<file path="config.mk">
export PLATFORM = asap7
export DESIGN_NAME = req_encoder_4x2_flat
export DESIGN_NICKNAME = d
export VERILOG_FILES = /design/src/rtl/enc_pkg.sv /design/src/rtl/req_encoder_4x2_if.sv /design/src/rtl/prio_enc_lsb.sv /design/src/rtl/req_encoder_4x2.sv /design/src/flat_wrapper.sv
export SDC_FILE = /design/constraint.sdc
export NUM_CORES = 1
export LEC_CHECK = 0
export ABC_AREA = 1
export BUFFER_PORTS_ARGS = -buffer_cell BUFx2_ASAP7_75t_R
export CORE_MARGIN = 0.75
export CORE_UTILIZATION = 45
export CORNER = TC
export DETAILED_ROUTE_END_ITERATION = 8
export GPL_ROUTABILITY_DRIVEN = 0
export GPL_TIMING_DRIVEN = 1
export PLACE_DENSITY = 0.7
export SYNTH_ARGS = -nofsm -noshare
export SYNTH_HDL_FRONTEND = slang
export SYNTH_HIERARCHICAL = 1
export SYNTH_MINIMUM_KEEP_SIZE = 0
export SYNTH_SLANG_ARGS = --single-unit
</file>
<file path="constraint.sdc">
# times in ps, capacitances in fF
create_clock -name clk -period 820 [get_ports clk]
set_input_delay 123 -clock clk [delete_from_list [all_inputs] [get_ports clk]]
set_output_delay 123 -clock clk [all_outputs]
set_load 3 [all_outputs]
</file>
<file path="src/rtl/enc_pkg.sv">
// Shared types and defaults for the 4-to-2 sequential request encoder.
// Elaboration-time helpers keep the line count and address width consistent.
package enc_pkg;

    typedef enum logic [0:0] {
        StIdle  = 1'b0,
        StValid = 1'b1
    } state_e;

    localparam int unsigned NDef  = 4;
    localparam int unsigned AwDef = 2;

    // True only when n is an exact power of two addressed by aw bits.
    function automatic bit dims_ok(input int unsigned n, input int unsigned aw);
        return (aw == $clog2(n)) && (n == (32'd1 << aw));
    endfunction

    localparam bit DefDimsOk = dims_ok(NDef, AwDef);

endpackage

</file>
<file path="src/rtl/req_encoder_4x2_if.sv">
// Request/response bundle between the request encoder and its producer/consumer.
// The master side is the encoder; the slave side drives requests and ready.
interface req_encoder_4x2_if #(
    parameter int unsigned N  = 4,
    parameter int unsigned AW = 2
);
    logic          en;
    logic [N-1:0]  req;
    logic          ready;
    logic          ovr_clr;
    logic          valid;
    logic [AW-1:0] addr;
    logic [N-1:0]  pending;
    logic          overrun;

    modport master (
        input  en,
        input  req,
        input  ready,
        input  ovr_clr,
        output valid,
        output addr,
        output pending,
        output overrun
    );

    modport slave (
        output en,
        output req,
        output ready,
        output ovr_clr,
        input  valid,
        input  addr,
        input  pending,
        input  overrun
    );
endinterface

</file>
<file path="src/rtl/prio_enc_lsb.sv">
// Combinational priority encoder: the lowest set bit index wins.
// any_o flags that at least one bit is set; idx_o is 0 when none are.
module prio_enc_lsb #(
    parameter int unsigned N  = 4,
    parameter int unsigned AW = $clog2(N)
) (
    input  logic [N-1:0]  vec_i,
    output logic [AW-1:0] idx_o,
    output logic          any_o
);

    always_comb begin
        idx_o = '0;
        any_o = |vec_i;
        // Walk from the top down so the lowest index is the last (winning) write.
        for (int i = int'(N) - 1; i >= 0; i--) begin
            if (vec_i[i]) begin
                idx_o = AW'(i);
            end
        end
    end

endmodule

</file>
<file path="src/rtl/req_encoder_4x2.sv">
// Sequential 4-to-2 request encoder: sticky pending capture, lowest-index priority,
// and a registered valid/ready delivery of the encoded line address.
module req_encoder_4x2
    import enc_pkg::*;
#(
    parameter int unsigned N  = NDef,
    parameter int unsigned AW = AwDef
) (
    input logic            clk,
    input logic            rst_n,
    req_encoder_4x2_if.master bus
);

    if (!dims_ok(N, AW)) begin : g_bad_dims
        $error("req_encoder_4x2: N must equal 2**AW");
    end

    state_e        state_q, state_d;
    logic [AW-1:0] addr_q, addr_d;
    logic [N-1:0]  pending_q, pending_d;
    logic          overrun_q, overrun_d;

    logic [N-1:0]  set_vec;
    logic [N-1:0]  clr_mask;
    logic [N-1:0]  rem;
    logic          fire;
    logic [AW-1:0] pend_idx, rem_idx;
    logic          pend_any, rem_any;

    assign fire    = (state_q == StValid) && bus.ready;
    assign set_vec = bus.req & {N{bus.en}};
    assign rem     = pending_q & ~clr_mask;

    always_comb begin
        clr_mask = '0;
        if (fire) begin
            clr_mask[addr_q] = 1'b1;
        end
    end

    prio_enc_lsb #(
        .N  (N),
        .AW (AW)
    ) u_prio_pending (
        .vec_i (pending_q),
        .idx_o (pend_idx),
        .any_o (pend_any)
    );

    // rem deliberately excludes same-edge arrivals so delivery order stays registered.
    prio_enc_lsb #(
        .N  (N),
        .AW (AW)
    ) u_prio_rem (
        .vec_i (rem),
        .idx_o (rem_idx),
        .any_o (rem_any)
    );

    always_comb begin
        pending_d = rem | set_vec;
        overrun_d = overrun_q;
        if (|(set_vec & rem)) begin
            overrun_d = 1'b1;
        end else if (bus.ovr_clr) begin
            overrun_d = 1'b0;
        end
    end

    always_comb begin
        state_d = state_q;
        addr_d  = addr_q;
        unique case (state_q)
            StIdle: begin
                if (pend_any) begin
                    addr_d  = pend_idx;
                    state_d = StValid;
                end
            end
            StValid: begin
                if (bus.ready) begin
                    if (rem_any) begin
                        addr_d = rem_idx;
                    end else begin
                        state_d = StIdle;
                    end
                end
            end
            default: state_d = StIdle;
        endcase
    end

    always_ff @(posedge clk or negedge rst_n) begin
        if (!rst_n) begin
            state_q   <= StIdle;
            addr_q    <= '0;
            pending_q <= '0;
            overrun_q <= 1'b0;
        end else begin
            state_q   <= state_d;
            addr_q    <= addr_d;
            pending_q <= pending_d;
            overrun_q <= overrun_d;
        end
    end

    assign bus.valid   = (state_q == StValid);
    assign bus.addr    = addr_q;
    assign bus.pending = pending_q;
    assign bus.overrun = overrun_q;

endmodule

</file>
<file path="src/flat_wrapper.sv">
// flat-port wrapper written by rule: the top's interface ports become plain ports
module req_encoder_4x2_flat import enc_pkg::*;
#(
    parameter int unsigned N  = NDef,
    parameter int unsigned AW = AwDef
)
  (clk, rst_n, bus_en, bus_req, bus_ready, bus_ovr_clr, bus_valid, bus_addr, bus_pending, bus_overrun);
  req_encoder_4x2_if #(.N(N), .AW(AW)) bus_i ();
  input logic clk;
  input logic rst_n;
  input wire logic [$bits(bus_i.en)-1:0] bus_en;
  input wire logic [$bits(bus_i.req)-1:0] bus_req;
  input wire logic [$bits(bus_i.ready)-1:0] bus_ready;
  input wire logic [$bits(bus_i.ovr_clr)-1:0] bus_ovr_clr;
  output wire logic [$bits(bus_i.valid)-1:0] bus_valid;
  output wire logic [$bits(bus_i.addr)-1:0] bus_addr;
  output wire logic [$bits(bus_i.pending)-1:0] bus_pending;
  output wire logic [$bits(bus_i.overrun)-1:0] bus_overrun;
  assign bus_i.en = bus_en;
  assign bus_i.req = bus_req;
  assign bus_i.ready = bus_ready;
  assign bus_i.ovr_clr = bus_ovr_clr;
  assign bus_valid = bus_i.valid;
  assign bus_addr = bus_i.addr;
  assign bus_pending = bus_i.pending;
  assign bus_overrun = bus_i.overrun;
  req_encoder_4x2 #(.N(N), .AW(AW)) u_core (.clk(clk), .rst_n(rst_n), .bus(bus_i));
endmodule
</file>
<file path="asap7_excerpts/config.mk">
# Some lines of asap7/config.mk
# The design's config.mk overrides what is set with ?=.
export DONT_USE_CELLS          = *x1p*_ASAP7* *xp*_ASAP7*
export DONT_USE_CELLS          += SDF* ICG*
export IO_PLACER_H             ?= M4
export IO_PLACER_V             ?= M5
export MIN_ROUTING_LAYER       ?= M2
export MIN_CLK_ROUTING_LAYER   ?= M4
export MAX_ROUTING_LAYER       ?= M7
</file>
<file path="asap7_excerpts/tech.lef">
# Some lines of asap7/lef/asap7_tech_1x_201209.lef
LAYER M2
  TYPE ROUTING ;
  DIRECTION HORIZONTAL ;
  WIDTH 0.018 ;
  PITCH 0.045 0.036 ;
END M2
LAYER M3
  TYPE ROUTING ;
  DIRECTION VERTICAL ;
  PITCH 0.036 ;
  WIDTH 0.018 ;
END M3
LAYER M4
  TYPE ROUTING ;
  DIRECTION HORIZONTAL ;
  PITCH 0.048 ;
  WIDTH 0.024 ;
END M4
LAYER M5
  TYPE ROUTING ;
  DIRECTION VERTICAL ;
  PITCH 0.048 ;
  WIDTH 0.024 ;
END M5
LAYER M6
  TYPE ROUTING ;
  DIRECTION HORIZONTAL ;
  PITCH 0.064 ;
  WIDTH 0.032 ;
END M6
LAYER M7
  TYPE ROUTING ;
  DIRECTION VERTICAL ;
  PITCH 0.064 ;
  WIDTH 0.032 ;
  TYPE ROUTING ;
  DIRECTION VERTICAL ;
END M7
# Some lines of asap7/lef/asap7sc7p5t_28_R_1x_220121a.lef
SITE asap7sc7p5t
  CLASS CORE ;
  SIZE 0.054 BY 0.270 ;
END asap7sc7p5t
</file>
<file path="asap7_excerpts/setRC.tcl">
# Some lines of asap7/setRC.tcl
# kohm/um and fF/um, for estimates until the routed wires are extracted.
set_layer_rc -layer M2 -resistance 4.62311E-02 -capacitance 1.84542E-01
set_layer_rc -layer M3 -resistance 3.63251E-02 -capacitance 1.53955E-01
set_layer_rc -layer M4 -resistance 2.03083E-02 -capacitance 1.89434E-01
set_layer_rc -layer M5 -resistance 1.93005E-02 -capacitance 1.71593E-01
set_layer_rc -layer M6 -resistance 1.18619E-02 -capacitance 1.76146E-01
set_layer_rc -layer M7 -resistance 1.25311E-02 -capacitance 1.47030E-01
set_wire_rc -signal -resistance 3.23151E-02 -capacitance 1.73323E-01
set_wire_rc -clock -resistance 5.13971E-02 -capacitance 1.44549E-01
</file>
<file path="asap7_excerpts/cells.lib">
/* Excerpt of the cell library that the flow read, with its values unchanged. Cells: for some kinds
   of gate, the type with the most total area after synthesis (run 1). It also covers part of the
   worst setup path after synthesis (run 1). Delay tables are given for some arcs of that path, cut
   to the rows and columns near its slews and loads. Further tables are examples, with their first
   few index points only. Units and nominal conditions, the same in each file, are given once.
   Everything else is left out. */
/* asap7/lib/NLDM/asap7sc7p5t_INVBUF_RVT_TT_nldm_220122.lib.gz */
library (asap7sc7p5t_INVBUF_RVT_TT_nldm_211120) {
  delay_model : table_lookup;
  capacitive_load_unit (1,ff);
  leakage_power_unit : "1pW";
  time_unit : "1ps";
  voltage_unit : "1V";
  input_threshold_pct_fall : 50;
  input_threshold_pct_rise : 50;
  nom_temperature : 25;
  nom_voltage : 0.7;
  output_threshold_pct_fall : 50;
  output_threshold_pct_rise : 50;
  slew_lower_threshold_pct_fall : 10;
  slew_lower_threshold_pct_rise : 10;
  slew_upper_threshold_pct_fall : 90;
  slew_upper_threshold_pct_rise : 90;
  operating_conditions (PVT_0P7V_25C) {
    process : 1;
    temperature : 25;
    voltage : 0.7;
  }
  lu_table_template (delay_template_7x7_x1) {
    variable_1 : input_net_transition;
    variable_2 : total_output_net_capacitance;
  }
  cell (INVx1_ASAP7_75t_R) {
    area : 0.04374;
    pin (Y) {
      direction : output;
      function : "!A";
      max_capacitance : 46.08;
      timing () {
        related_pin : "A";
        timing_sense : negative_unate;
        timing_type : combinational;
        cell_rise (delay_template_7x7_x1) {
          index_1 ("10, 20, 40, 80");
          index_2 ("1.44, 2.88, 5.76, 11.52");
          values ( \
            "11.6159, 17.3129, 28.738, 51.4415", \
            "15.2686, 21.1646, 32.4575, 55.0418", \
            "20.6986, 28.2361, 39.9619, 62.513", \
            "28.1233, 38.7407, 54.3196, 77.9532" \
          );
        }
      }
    }
    pin (A) {
      direction : input;
      capacitance : 0.619928;
      rise_capacitance : 0.619928;
      fall_capacitance : 0.619647;
    }
  }
}
/* asap7/lib/NLDM/asap7sc7p5t_OA_RVT_TT_nldm_211120.lib.gz */
library (asap7sc7p5t_OA_RVT_TT_nldm_211120) {
  lu_table_template (delay_template_7x7_x1) {
    variable_1 : input_net_transition;
    variable_2 : total_output_net_capacitance;
  }
  cell (OAI21x1_ASAP7_75t_R) {
    area : 0.11664;
    pin (Y) {
      direction : output;
      function : "(!A1 * !A2) + (!B)";
      max_capacitance : 46.08;
      timing () {
        related_pin : "A1";
        timing_sense : negative_unate;
        timing_type : combinational;
        cell_fall (delay_template_7x7_x1) {
          index_1 ("10, 20, 40");
          index_2 ("1.44, 2.88");
          values ( \
            "10.9496, 15.1471", \
            "12.9974, 17.48", \
            "16.0822, 21.3603" \
          );
        }
      }
    }
    pin (A1) {
      direction : input;
      capacitance : 1.1124;
      rise_capacitance : 1.1124;
      fall_capacitance : 1.09705;
    }
    pin (A2) {
      direction : input;
      capacitance : 0.952497;
      rise_capacitance : 0.952497;
      fall_capacitance : 0.952422;
    }
    pin (B) {
      direction : input;
      capacitance : 1.25069;
      rise_capacitance : 1.24855;
      fall_capacitance : 1.25069;
    }
  }
}
/* asap7/lib/NLDM/asap7sc7p5t_SEQ_RVT_TT_nldm_220123.lib */
library (asap7sc7p5t_SEQ_RVT_TT_nldm_220123) {
  power_lut_template (passive_power_template_7x1) {
    variable_1 : input_transition_time;
  }
  cell (DFFASRHQNx1_ASAP7_75t_R) {
    area : 0.37908;
    leakage_power () {
      value : 288.555;
    }
    pin (QN) {
      direction : output;
      function : "IQN";
      max_capacitance : 46.08;
    }
    pin (CLK) {
      direction : input;
      capacitance : 0.462899;
      rise_capacitance : 0.462899;
      fall_capacitance : 0.461096;
      internal_power () {
        when : "(!D * !RESETN * !SETN * !QN)";
        rise_power (passive_power_template_7x1) {
          index_1 ("5, 10");
          values ( \
            "0.267014, 0.264108" \
          );
        }
      }
    }
    pin (D) {
      direction : input;
      capacitance : 0.561679;
      rise_capacitance : 0.561679;
      fall_capacitance : 0.558755;
    }
    pin (RESETN) {
      direction : input;
      capacitance : 0.73979;
      rise_capacitance : 0.73979;
      fall_capacitance : 0.737324;
    }
    pin (SETN) {
      direction : input;
      capacitance : 1.07945;
      rise_capacitance : 1.07724;
      fall_capacitance : 1.07945;
    }
    ff (IQN,IQNN) {
      clear : "!SETN";
      clocked_on : "CLK";
      next_state : "!D";
      preset : "!RESETN";
    }
  }
}
/* asap7/lib/NLDM/asap7sc7p5t_SIMPLE_RVT_TT_nldm_211120.lib.gz */
library (asap7sc7p5t_SIMPLE_RVT_TT_nldm_211120) {
  lu_table_template (delay_template_7x7_x1) {
    variable_1 : input_net_transition;
    variable_2 : total_output_net_capacitance;
  }
  power_lut_template (power_template_7x7_x1) {
    variable_1 : input_transition_time;
    variable_2 : total_output_net_capacitance;
  }
  cell (AND2x2_ASAP7_75t_R) {
    area : 0.08748;
    pin (Y) {
      direction : output;
      function : "(A * B)";
      max_capacitance : 92.16;
      timing () {
        related_pin : "B";
        timing_sense : positive_unate;
        timing_type : combinational;
        cell_rise (delay_template_7x7_x1) {
          index_1 ("10, 20");
          index_2 ("1.44, 2.88");
          values ( \
            "21.042, 24.6474", \
            "24.0901, 27.6689" \
          );
        }
      }
    }
    pin (A) {
      direction : input;
      capacitance : 0.483326;
      rise_capacitance : 0.483326;
      fall_capacitance : 0.470103;
    }
    pin (B) {
      direction : input;
      capacitance : 0.526322;
      rise_capacitance : 0.526025;
      fall_capacitance : 0.526322;
    }
  }
  cell (NAND2x1_ASAP7_75t_R) {
    area : 0.08748;
    leakage_power () {
      value : 91.2355;
    }
    pin (Y) {
      direction : output;
      function : "(!A) + (!B)";
      max_capacitance : 46.08;
      timing () {
        related_pin : "B";
        timing_sense : negative_unate;
        timing_type : combinational;
        cell_rise (delay_template_7x7_x1) {
          index_1 ("10, 20, 40");
          index_2 ("0.72, 1.44, 2.88");
          values ( \
            "10.162, 13.1686, 19.0423", \
            "13.3084, 16.7799, 22.6515", \
            "17.7759, 22.5123, 29.8862" \
          );
        }
      }
      internal_power () {
        related_pin : "B";
        rise_power (power_template_7x7_x1) {
          index_1 ("5, 10, 20");
          index_2 ("0.72, 1.44");
          values ( \
            "0.193895, 0.201608", \
            "0.186267, 0.19231", \
            "0.178721, 0.183319" \
          );
        }
      }
    }
    pin (A) {
      direction : input;
      capacitance : 0.990183;
      rise_capacitance : 0.990183;
      fall_capacitance : 0.953971;
    }
    pin (B) {
      direction : input;
      capacitance : 0.990331;
      rise_capacitance : 0.988843;
      fall_capacitance : 0.990331;
    }
  }
  cell (NAND2x2_ASAP7_75t_R) {
    area : 0.1458;
    pin (Y) {
      direction : output;
      function : "(!A) + (!B)";
      max_capacitance : 92.16;
      timing () {
        related_pin : "A";
        timing_sense : negative_unate;
        timing_type : combinational;
        cell_rise (delay_template_7x7_x1) {
          index_1 ("5, 10, 20, 40, 80");
          index_2 ("1.44, 2.88, 5.76");
          values ( \
            "10.308, 13.3441, 19.0595", \
            "12.0015, 14.9962, 20.89", \
            "15.6461, 18.69, 24.5359", \
            "21.1904, 25.2834, 32.0861", \
            "28.903, 34.6813, 43.8463" \
          );
        }
      }
    }
    pin (A) {
      direction : input;
      capacitance : 1.92205;
      rise_capacitance : 1.92205;
      fall_capacitance : 1.84754;
    }
    pin (B) {
      direction : input;
      capacitance : 2.03952;
      rise_capacitance : 2.03814;
      fall_capacitance : 2.03952;
    }
  }
  cell (NOR2x2_ASAP7_75t_R) {
    area : 0.1458;
    leakage_power () {
      value : 164.126;
    }
    pin (Y) {
      direction : output;
      function : "(!A * !B)";
      max_capacitance : 92.16;
      timing () {
        related_pin : "B";
        timing_sense : negative_unate;
        timing_type : combinational;
        cell_fall (delay_template_7x7_x1) {
          index_1 ("20, 40, 80");
          index_2 ("1.44, 2.88, 5.76, 11.52");
          values ( \
            "11.8038, 14.945, 20.0166, 29.4381", \
            "15.4181, 19.7415, 26.3428, 36.6075", \
            "20.3562, 26.1443, 35.2838, 48.8873" \
          );
        }
      }
    }
    pin (A) {
      direction : input;
      capacitance : 1.93079;
      rise_capacitance : 1.86264;
      fall_capacitance : 1.93079;
    }
    pin (B) {
      direction : input;
      capacitance : 2.05083;
      rise_capacitance : 2.05083;
      fall_capacitance : 2.04352;
    }
  }
}
</file>
Cells and area after synthesis (run 1), for the excerpt's cell types.
Instances and area: DFFASRHQNx1 (count 8, total area 3.033 µm²); NAND2x1 (count 16, total area 1.400 µm²); NOR2x2 (count 6, total area 0.875 µm²); OAI21x1 (count 6, total area 0.700 µm²); NAND2x2 (count 4, total area 0.583 µm²); INVx1 (count 7, total area 0.306 µm²); AND2x2 (count 3, total area 0.262 µm²); other types (9) (count 26, total area 2.100 µm²); all cells (count 76, total area 9.258 µm²).

Slew, load and delay along the worst setup path after synthesis (run 1). Ideal clock, no wire load.

Path type: input-to-reg. Arrival at the input port: 123.0 ps.

Arc by arc: NAND2x2 (arc A to Y, edges fall to rise, input transition 0.0 ps, fanout 5, output load 4.84 fF, arc delay 15.5 ps); OAI21x1 (arc A1 to Y, edges rise to fall, input transition 27.9 ps, fanout 3, output load 2.62 fF, arc delay 18.2 ps); INVx1 (arc A to Y, edges fall to rise, input transition 27.3 ps, fanout 2, output load 3.24 fF, arc delay 25.2 ps); NOR2x2 (arc B to Y, edges rise to fall, input transition 33.8 ps, fanout 2, output load 3.78 fF, arc delay 20.2 ps); NAND2x2 (arc A to Y, edges fall to rise, input transition 22.6 ps, fanout 2, output load 1.11 fF, arc delay 15.6 ps); AND2x2 (arc B to Y, edges rise to rise, input transition 15.0 ps, fanout 1, output load 0.95 fF, arc delay 21.4 ps); OAI21x1 (arc A2 to Y, edges rise to fall, input transition 9.8 ps, fanout 4, output load 3.09 fF, arc delay 16.0 ps); NAND2x1 (arc B to Y, edges fall to rise, input transition 29.8 ps, fanout 1, output load 0.57 fF, arc delay 14.7 ps); OA21x2 (arc B to Y, edges rise to rise, input transition 21.1 ps, fanout 1, output load 0.56 fF, arc delay 23.2 ps).

Arrival: 292.8 ps. Data required time: 801.1 ps. Path slack: 508.3 ps.

==> results of run 1 <==
cells by family (layout without fill, tap and decap cells):
kind of cell,Yosys count,count (layout),share of synthesized area
flip-flops,8,8,0.328
AND/OR/NAND/NOR,36,36,0.403
AO/OA/AOI/OAI,13,13,0.153
other,1,8,0.00472
buffers and inverters,18,37,0.112
final cells by class:
cell class                      count  area [um2]  area share
Sequential cell                     8        3.03       0.255
Tie cell                            8       0.350      0.0294
Multi-Input combinational cell     49        5.15       0.433
Timing Repair Buffer               16        1.17      0.0982
Inverter                           18        1.04      0.0871
Clock buffer                        3       0.219      0.0184
Tap cell                           32       0.933      0.0785
report_power, final:
| group | switching (mW) | internal, mW | leakage (nW) |
|---|---|---|---|
| clock | 0.00380 | 0.00374 | 0.205 |
| sequential | 0.00408 | 0.0178 | 1.53 |
| combinational | 0.0323 | 0.0160 | 6.59 |
| total | 0.0401 | 0.0376 | 8.33 |
path summary, 6_finish.rpt:
kind	cells after the start	endpoint	startpoint	slack, ps
hold reg to reg	3	u_core/bus.pending[3]$_DFF_PN0_	u_core/bus.pending[3]$_DFF_PN0_	76
min in group asynchronous	1	u_core/bus.valid$_DFF_PN0_	rst_n	82
setup reg to reg	10	u_core/bus.addr[0]$_DFFE_PN0P_	u_core/bus.valid$_DFF_PN0_	522
max in group asynchronous	1	u_core/bus.pending[2]$_DFF_PN0_	rst_n	725
setup / recovery	10	u_core/bus.addr[0]$_DFFE_PN0P_	bus_ready	513
hold / removal	3	u_core/bus.pending[3]$_DFF_PN0_	u_core/bus.pending[3]$_DFF_PN0_	76
worst max-delay path, cell delays in order:
cell and delay [ps]:
BUFx2 19, NAND2x2 21, OAI21x1 20, INVx1 24, NOR2x2 22, NAND2x2 16
AND2x2 22, OAI21x1 17, NAND2x1 16, OA21x2 24
cell usage in the layout, fill, tap and decap left out:
cell and instances:
OA21x2 3, INVx3 3, NAND2x2 4, INVx5 1, NAND2x1 16, AND2x2 3, DFFASRHQNx1 8, INVx2 7
OAI21x1 6, BUFx2 19, AOI21x1 2, TIEHIx1 8, AO21x1 2, NOR2x1 5, OR2x2 2, NOR2x2 6
INVx1 7
stage by stage:
stage	hold WS (ps)	std cells	area, um2
2_1_floorplan	79.7	83	9.56
3_3_place_gp	76.7	131	11.7
3_5_place_dp	77.9	131	11.7
4_1_cts	77.3	134	11.9
5_1_grt	80.8	134	11.9
6_report	76.5	134	11.9
synthesized netlist by cell type:
master       number
AND2x2            3
INVx3             3
DFFASRHQNx1       8
AO21x1            2
TIEHIx1           1
OA21x2            3
INVx2             7
NOR2x2            6
NAND2x2           4
OR2x2             2
AOI21x1           2
NOR2x1            5
OAI21x1           6
INVx1             7
INVx5             1
NAND2x1          16
flip-flops by register name (all words and copies together) (netlist names):
register and cells:
u_core/bus.addr 2, u_core/bus.overrun 1, u_core/bus.pending 4, u_core/bus.valid 1
metal layers:
| layer | vias to the layer above | share of wire |
|---|---|---|
| M2 | 342 | 0.40 |
| M5 | 0 | 0.055 |
| M4 | 12 | 0.034 |
| M7 | - | 0 |
| M3 | 24 | 0.49 |
| M1 | 266 | - |
| M6 | 0 | 0 |
==> reports/qor.yml, run 1 <==
clocking:
  postCtsSetupBuffers: 0
  htree_levels: 1
  worst_setup_hold_path_clk_slew_ps: 15
  worstSkewPairLatency_ps: 37
  cts-buffers-inserted: 3
  cts.sinks: 8
  clk_path_buf_depth: 2
  cts_resized: 0
  cts_tree: "done"
  ctsHoldBuffers: 0
  cts_root_buffer: "BUFx2"
pwr:
  peakVddDrop_uv: 1870
  p_leak_nw: 8.33
  p_per_area_nw_per_um2: 6540
  p_total_mw: 0.0777
floorplan:
  start_util: 0.478
  placementRows: 16
  core_region_area_um2: 19.4
  die_h_um: 6.04
  ioPinCount: 17
  dieArea_um2: 36.4
  die_x_um: 6.04
setup_path:
  cp.required_ps: 840
  crit_type: "primary input to flop"
  crit_fanout: 5
  end_kind: "flop"
  crit_path_start_kind: "primary input"
  worstPathArrival_ps: 327
placed_design:
  hpwlAfterDp_um: 128
  io_buffers: 16
  pre_cts_slack_ps: 476
run:
  cap_violations: 0
sta:
  finalSetupViolations: 0
  min_period_over_period: 0.374
  rsz0062_at_grt: "false"
  slew_headroom: 0.807
  tns_ps: 0
  hold_violations: 0
  worst_pin_slew_ps: 61.8
  fmax_mhz: 3260
  postLayoutSetupSlackWorst_ps: 513
  min_period_ps: 307
  maxSlewViolCount: 0
  fin_skew_ps: 2.06
routing:
  route.antenna.remaining_nets: 0
  first_iter_violations: 9
  firstDrtPassIters: 2
  drc: 0
  wl_m2_um: 59
  routed_wl_um: 146
  wl_per_cell_um: 1.09
  vias: 644
  m4_length_um: 5
  wl_m3_um: 72
  viasPerCell: 4.81
synth:
  ys_ff_latch: 8
  ys_types: 16
  synth_top_area_share: 0.328
  yosysWarnings: 35
  synthTopCellsByArea: "DFFASRHQNx1 33%, NAND2x1 15%, NOR2x2 9.4%"
  ys_seq_area_frac: 0.328
  synthesis.area_um2: 9.26
  syn_inst: 76
  yosysTopAreaCell: "DFFASRHQNx1"
  syn_area_per_cell_um2: 0.122
worst_hold_path:
  hold_path.class: "flop to flop"
cells_and_area:
  syn_to_final_growth_pct: 28.4
  drive_gt1_frac: 0.471
  fin_util: 0.614
  num_antenna_cells: 0
  fillers: 117
  fin_nets: 113
grt:
  busiest_layer: "M2"
  grt_first_pass_wirelength_um: 269
  grtUsagem3: 0.121
  use_m2: 0.130
  grt_max_degree: 9
  grt_pass1_vias: 681
  grt_usage: 0.0620
  groute.layer.m4.usage: 0.0133
  gr-total-overflow: 0
run_status:
  outcome: "completed"
(Power assumes the default switching activity.)
==> run 2: changes to the inputs <==
==> constraint.sdc (replaced) <==
# times in ps, capacitances in fF
create_clock -name clk -period 290 [get_ports clk]
set_input_delay 43.5 -clock clk [delete_from_list [all_inputs] [get_ports clk]]
set_output_delay 43.5 -clock clk [all_outputs]
set_load 3 [all_outputs]
==> run 2 against run 1 <==
Against the previous run: sequential cell count unchanged; core utilization increased by 3.2 points; clock skew decreased by 0.24 ps; register-to-register slack worse by 510 ps; combinational power rose to 3.2 times the previous value.
==> reports/qor.yml, run 2 (same netlist as run 1, synthesis figures left out) <==
floorplan:
  start_util: 0.478  # unchanged
  placementRows: 16  # unchanged
  die_h_um: 6.04  # unchanged
  ioPinCount: 17  # unchanged
  core_region_area_um2: 19.4  # unchanged
  die_x_um: 6.04  # unchanged
  dieArea_um2: 36.4  # unchanged
clocking:
  worst_setup_hold_path_clk_slew_ps: 16  # about the same
  cts_root_buffer: "BUFx2"
  cts.sinks: 8  # unchanged
  clk_path_buf_depth: 2  # unchanged
  cts-buffers-inserted: 3  # unchanged
  worstSkewPairLatency_ps: 37  # about the same
  cts_tree: "done"
  htree_levels: 1  # unchanged
setup_path:
  cp.required_ps: 312  # -527 ps
  crit_path_start_kind: "flop"
  crit_type: "flop to flop"
  end_kind: "flop"
  worstPathArrival_ps: 299  # -28 ps
  crit_fanout: 5  # unchanged
  r2r_setup_slack_ps: 13  # -509 ps
routing:
  route.antenna.remaining_nets: 0  # unchanged
  firstDrtPassIters: 1  # -1
  first_iter_violations: 0  # -9
  routed_wl_um: 146  # unchanged
  vias: 662  # +2.8%
  wl_per_cell_um: 1.04  # -5.0%
  viasPerCell: 4.70  # -2.3%
  drc: 0  # unchanged
run_status:
  outcome: "completed"
cells_and_area:
  largest_register_ffs: 4  # unchanged
  fillers: 117  # unchanged
  layout_common_cells: "19 x BUFx2, 16 x NAND2x1, 8 x INVx2, 8 x DFFASRHQNx1, 8 x TIEHIx1"
  num_antenna_cells: 0  # unchanged
  final_common_cell: "BUFx2"
  fin_util: 0.646  # +0.0324
  fin_nets: 120  # +6.2%
  drive_gt1_frac: 0.514  # +0.0432
  syn_to_final_growth_pct: 35.1
sta:
  worst_pin_slew_ps: 53.3  # -8.52 ps
  min_period_over_period: 0.954
  finalSetupViolations: 0  # unchanged
  fin_skew_ps: 1.82  # -0.240 ps
  hold_violations: 0  # unchanged
  maxSlewViolCount: 0  # unchanged
  rsz0062_at_grt: "false"
  min_period_ps: 277
  tns_ps: 0  # unchanged
  fmax_mhz: 3610
  slew_headroom: 0.834  # +0.0266
  postLayoutSetupSlackWorst_ps: 13.2  # -500 ps
pwr:
  p_leak_nw: 9.20  # +11%
  peakVddDrop_uv: 4530  # +140%
  p_per_area_nw_per_um2: 19100  # +190%
  p_total_mw: 0.238  # +210%
run:
  cap_violations: 0  # unchanged
grt:
  grt_pass1_vias: 686  # +0.73%
  grt_usage: 0.0619  # -0.000186
  grt_first_pass_wirelength_um: 271  # +0.74%
  gr-total-overflow: 0  # unchanged
  grt_max_degree: 9  # unchanged
placed_design:
  hpwlAfterDp_um: 130  # +2.1%
  pre_cts_slack_ps: 8.59  # -467 ps
  io_buffers: 16  # unchanged
worst_hold_path:
  hold_path.class: "primary input to async pin"
==> run 2: changes by cell type in the layout (fill, tap and decap cells not counted), sizes merged <==
cell,delta
BUF,+7
==> run 2: critical path: stages, from the launching register on <==
cell and delay [ps]:
DFFASRHQNx1 72, INVx5 14, NAND2x2 21, OAI21x1 17, INVx1 22, NOR2x2 22
NAND2x2 14, AND2x2 22, OAI21x1 17, NAND2x1 15, OA21x2 22
==> run 2: worst paths after layout <==
| path | from | endpoint | cells past startpoint |
|---|---|---|---|
| worst min-delay path | rst_n | u_core/bus.pending[1]$_DFF_PN0_ | 1 |
| min in group clk | bus_req[3] | u_core/bus.pending[3]$_DFF_PN0_ | 3 |
| worst max register to register | u_core/bus.valid$_DFF_PN0_ | u_core/bus.addr[0]$_DFFE_PN0P_ | 10 |
| worst max-delay path | u_core/bus.valid$_DFF_PN0_ | u_core/bus.addr[0]$_DFFE_PN0P_ | 10 |
| worst min register to register | u_core/bus.pending[1]$_DFF_PN0_ | u_core/bus.pending[1]$_DFF_PN0_ | 4 |
| max in group asynchronous | rst_n | u_core/bus.pending[2]$_DFF_PN0_ | 1 |
==> run 2: cell type report <==
cell class / instances / area, um2 / share of cell area
repair buffers: 23 / 1.78 / 0.142
multi-input cells: 49 / 5.15 / 0.411
inverters: 18 / 1.05 / 0.0839
well taps: 32 / 0.933 / 0.0746
tie cells: 8 / 0.350 / 0.0280
clock buffers: 3 / 0.219 / 0.0175
flip-flops and latches: 8 / 3.03 / 0.242
==> run 2: what timing repair did <==
| item | 4_1_cts | 5_1_grt |
|---|---|---|
| gates resized for setup | 0 | 1 |
| hold endpoints to repair | 0 | 0 |
| hold buffers | 0 | 0 |
| endpoints found under the setup margin | 0 | 2 |
| setup buffers | 0 | 2 |
==> run 2: per-stage QoR <==
stage,instance area (um2),instances,hold WS [ps]
6_report,12.5,141,1.45
5_1_grt,12.5,141,0.105
4_1_cts,12.3,139,1.30
3_5_place_dp,12.1,136,44.3
3_3_place_gp,12.1,136,44.4
2_1_floorplan,9.56,83,22.3
==> run 2: routing by layer <==
| layer | global-route usage | wire [um] | vias to the layer above |
|---|---|---|---|
| M7 | 0 | 0 | - |
| M6 | 0 | 0 | 0 |
| M5 | 0.0401 | 9 | 0 |
| M4 | 0.0121 | 7 | 11 |
| M3 | 0.115 | 71 | 25 |
| M2 | 0.138 | 58 | 346 |
| M1 | - | - | 280 |
==> run 2: report_power, final <==
part / leakage, nW / switching (mW) / internal, mW / total [mW]
combinational: 7.47 / 0.0950 / 0.0602 / 0.155
sequential: 1.53 / 0.0110 / 0.0504 / 0.0614
clock: 0.205 / 0.0111 / 0.0106 / 0.0217
==> run 3: changes to the inputs <==
--- a/config.mk
+++ b/config.mk
@@ -10,9 +10,11 @@
 export CORE_MARGIN = 0.75
 export CORE_UTILIZATION = 45
 export CORNER = TC
+export CTS_BUF_LIST = BUFx2_ASAP7_75t_R
 export DETAILED_ROUTE_END_ITERATION = 8
 export GPL_ROUTABILITY_DRIVEN = 0
 export GPL_TIMING_DRIVEN = 1
+export HOLD_SLACK_MARGIN = 2.0
 export PLACE_DENSITY = 0.7
 export SYNTH_ARGS = -nofsm -noshare
 export SYNTH_HDL_FRONTEND = slang
==> constraint.sdc (replaced) <==
# times in ps, capacitances in fF
create_clock -name clk -period 335 [get_ports clk]
set_input_delay 50.25 -clock clk [delete_from_list [all_inputs] [get_ports clk]]
set_output_delay 50.25 -clock clk [all_outputs]
set_load 3 [all_outputs]
==> run 3 against run 2 <==
Against the previous run: register-to-register slack better by 25 ps; critical path type unchanged; hold slack better by 7.0 ps; via count down 6.8%.
==> reports/qor.yml, run 3 (same netlist as run 1, synthesis figures left out) <==
run_status:
  outcome: "completed"
pwr:
  p_leak_nw: 8.33  # -9.5%
  clockPowerShare: 0.099  # +0.008
  p_sw_mw: 0.0981  # -16%
  switching_share: 0.516  # +0.0244
  p_total_mw: 0.190  # -20%
  peakVddDrop_uv: 5300  # +17%
  p_comb_frac: 0.619  # -0.032
  p_int_mw: 0.0920  # -24%
  power_frac_seq: 0.282  # +0.024
  p_per_area_nw_per_um2: 16000  # -16%
clocking:
  clk_path_buf_depth: 2  # unchanged
  cts.sinks: 8  # unchanged
  postCtsSetupBuffers: 0  # unchanged
  cts_resized: 0  # unchanged
  cts_root_buffer: "BUFx2"
  ctsHoldBuffers: 0  # unchanged
  cts_tree: "done"
  cts-buffers-inserted: 3  # unchanged
  worstSkewPairLatency_ps: 37  # about the same
  worst_setup_hold_path_clk_slew_ps: 16  # about the same
  htree_levels: 1  # unchanged
sta:
  fin_skew_ps: 2.10  # +0.287 ps
  min_period_ps: 297  # +20.3 ps
  finalSetupViolations: 0  # unchanged
  min_period_over_period: 0.887  # -0.0676
  rsz0062_at_grt: "false"
  tns_ps: 0  # unchanged
  fmax_mhz: 3370  # -6.8%
  hold_slack_ps: 8.44  # +6.98 ps
  maxSlewViolCount: 0  # unchanged
  worst_pin_slew_ps: 61.5  # +8.24 ps
  slew_headroom: 0.808  # -0.0258
  hold_violations: 0  # unchanged
cells_and_area:
  num_antenna_cells: 0  # unchanged
  syn_to_final_growth_pct: 28.4
  fillers: 127  # +8.5%
  largest_register_ffs: 4  # unchanged
  layout_common_cells: "19 x BUFx2, 16 x NAND2x1, 8 x DFFASRHQNx1, 8 x TIEHIx1"
  fin_nets: 113  # -5.8%
  final_common_cell: "BUFx2"
  drive_gt1_frac: 0.471  # -0.0432
floorplan:
  die_h_um: 6.04  # unchanged
  ioPinCount: 17  # unchanged
  dieArea_um2: 36.4  # unchanged
  die_x_um: 6.04  # unchanged
  core_region_area_um2: 19.4  # unchanged
  placementRows: 16  # unchanged
  start_util: 0.478  # unchanged
routing:
  vias: 617  # -6.8%
  wl_m3_um: 69  # -2.8%
  wl_per_cell_um: 1.05  # +1.6%
  routed_wl_um: 141  # -3.4%
  drc: 0  # unchanged
  viasPerCell: 4.60  # -1.9%
  first_iter_violations: 1  # +1
  highest_layer: "M5"
  wl_m2_um: 58  # unchanged
  m4_length_um: 5  # -29%
  firstDrtPassIters: 2  # +1
  route.antenna.remaining_nets: 0  # unchanged
setup_path:
  crit_buf_inv: 2  # unchanged
  r2r-end: "u_core/bus.addr[0]$_DFFE_PN0P_"
  end_kind: "flop"
  crit_fanout: 5  # unchanged
  r2r-start: "u_core/bus.valid$_DFF_PN0_"
  cp_slowest_cell: "DFFASRHQNx1"
  worstPathArrival_ps: 319  # +20 ps
  crit_type: "flop to flop"
  r2r_setup_slack_ps: 38  # +25 ps
  path_delay_family: "simple AND/OR/NAND/NOR gates"
  path_cells: "INVx5, NAND2x2, OAI21x1, INVx1, NOR2x2, NAND2x2, AND2x2, OAI21x1, NAND2x1, OA21x2"
  cp.required_ps: 356  # +44 ps
  slowest_delay_ps: 80  # +8 ps
  crit_path_start_kind: "flop"
  reg2reg_depth: 10  # unchanged
grt:
  grt_max_degree: 9  # unchanged
  grt_first_pass_wirelength_um: 253  # -6.6%
  gr-total-overflow: 0  # unchanged
  grt_pass1_vias: 610  # -11%
  grt_usage: 0.0575  # -0.00433
worst_hold_path:
  hold_path.class: "primary input to async pin"
placed_design:
  io_buffers: 16  # unchanged
  hpwlAfterDp_um: 124  # -4.8%
run:
  cap_violations: 0  # unchanged
## run 3: how the worst max path moves through the flow
stage                          startpoint                             end  slack, ps  cells after the start
6_report       u_core/bus.valid$_DFF_PN0_  u_core/bus.addr[0]$_DFFE_PN0P_         38                     10
5_1_grt        u_core/bus.valid$_DFF_PN0_  u_core/bus.addr[0]$_DFFE_PN0P_         21                     10
4_1_cts        u_core/bus.valid$_DFF_PN0_  u_core/bus.addr[0]$_DFFE_PN0P_         37                     10
3_5_place_dp   u_core/bus.valid$_DFF_PN0_  u_core/bus.addr[0]$_DFFE_PN0P_         39                     10
3_3_place_gp   u_core/bus.valid$_DFF_PN0_  u_core/bus.addr[0]$_DFFE_PN0P_         44                     10
2_1_floorplan  u_core/bus.valid$_DFF_PN0_  u_core/bus.addr[1]$_DFFE_PN0P_         48                     10
## run 3: cell type report
type | instances | area, um2 | area share
clock buffer | 3 | 0.219 | 0.0184
timing repair buffer | 16 | 1.17 | 0.0982
tap | 32 | 0.933 | 0.0785
inverter | 18 | 1.04 | 0.0871
sequential | 8 | 3.03 | 0.255
tie | 8 | 0.350 | 0.0294
multi-input combinational | 49 | 5.15 | 0.433
## run 3: power groups by stage
stage / clock network, mW / logic [mW] / registers [mW]
finish: 0.0188 / 0.118 / 0.0536
global route: 0.0200 / 0.125 / 0.0545
CTS: 0.0190 / 0.119 / 0.0539
detailed placement: 0 / 0.119 / 0.0546
global placement: 0 / 0.118 / 0.0544
floorplan: 0 / 0.0976 / 0.0536
## run 3: metal layers
metal,vias up,GRT usage
M7,-,0
M2,325,0.124
M3,17,0.106
M5,0,0.0401
M6,0,0
M1,266,-
M4,9,0.0145
## run 3: stage by stage
step	utilization	area, um2	worst slack [ps]	std cells
floorplan	-	9.56	47.8	83
global placement	0.602	11.7	43.8	131
detailed placement	0.602	11.7	38.7	131
CTS	0.614	11.9	36.5	134
global route	0.614	11.9	21.3	134
finish	0.614	11.9	37.9	134
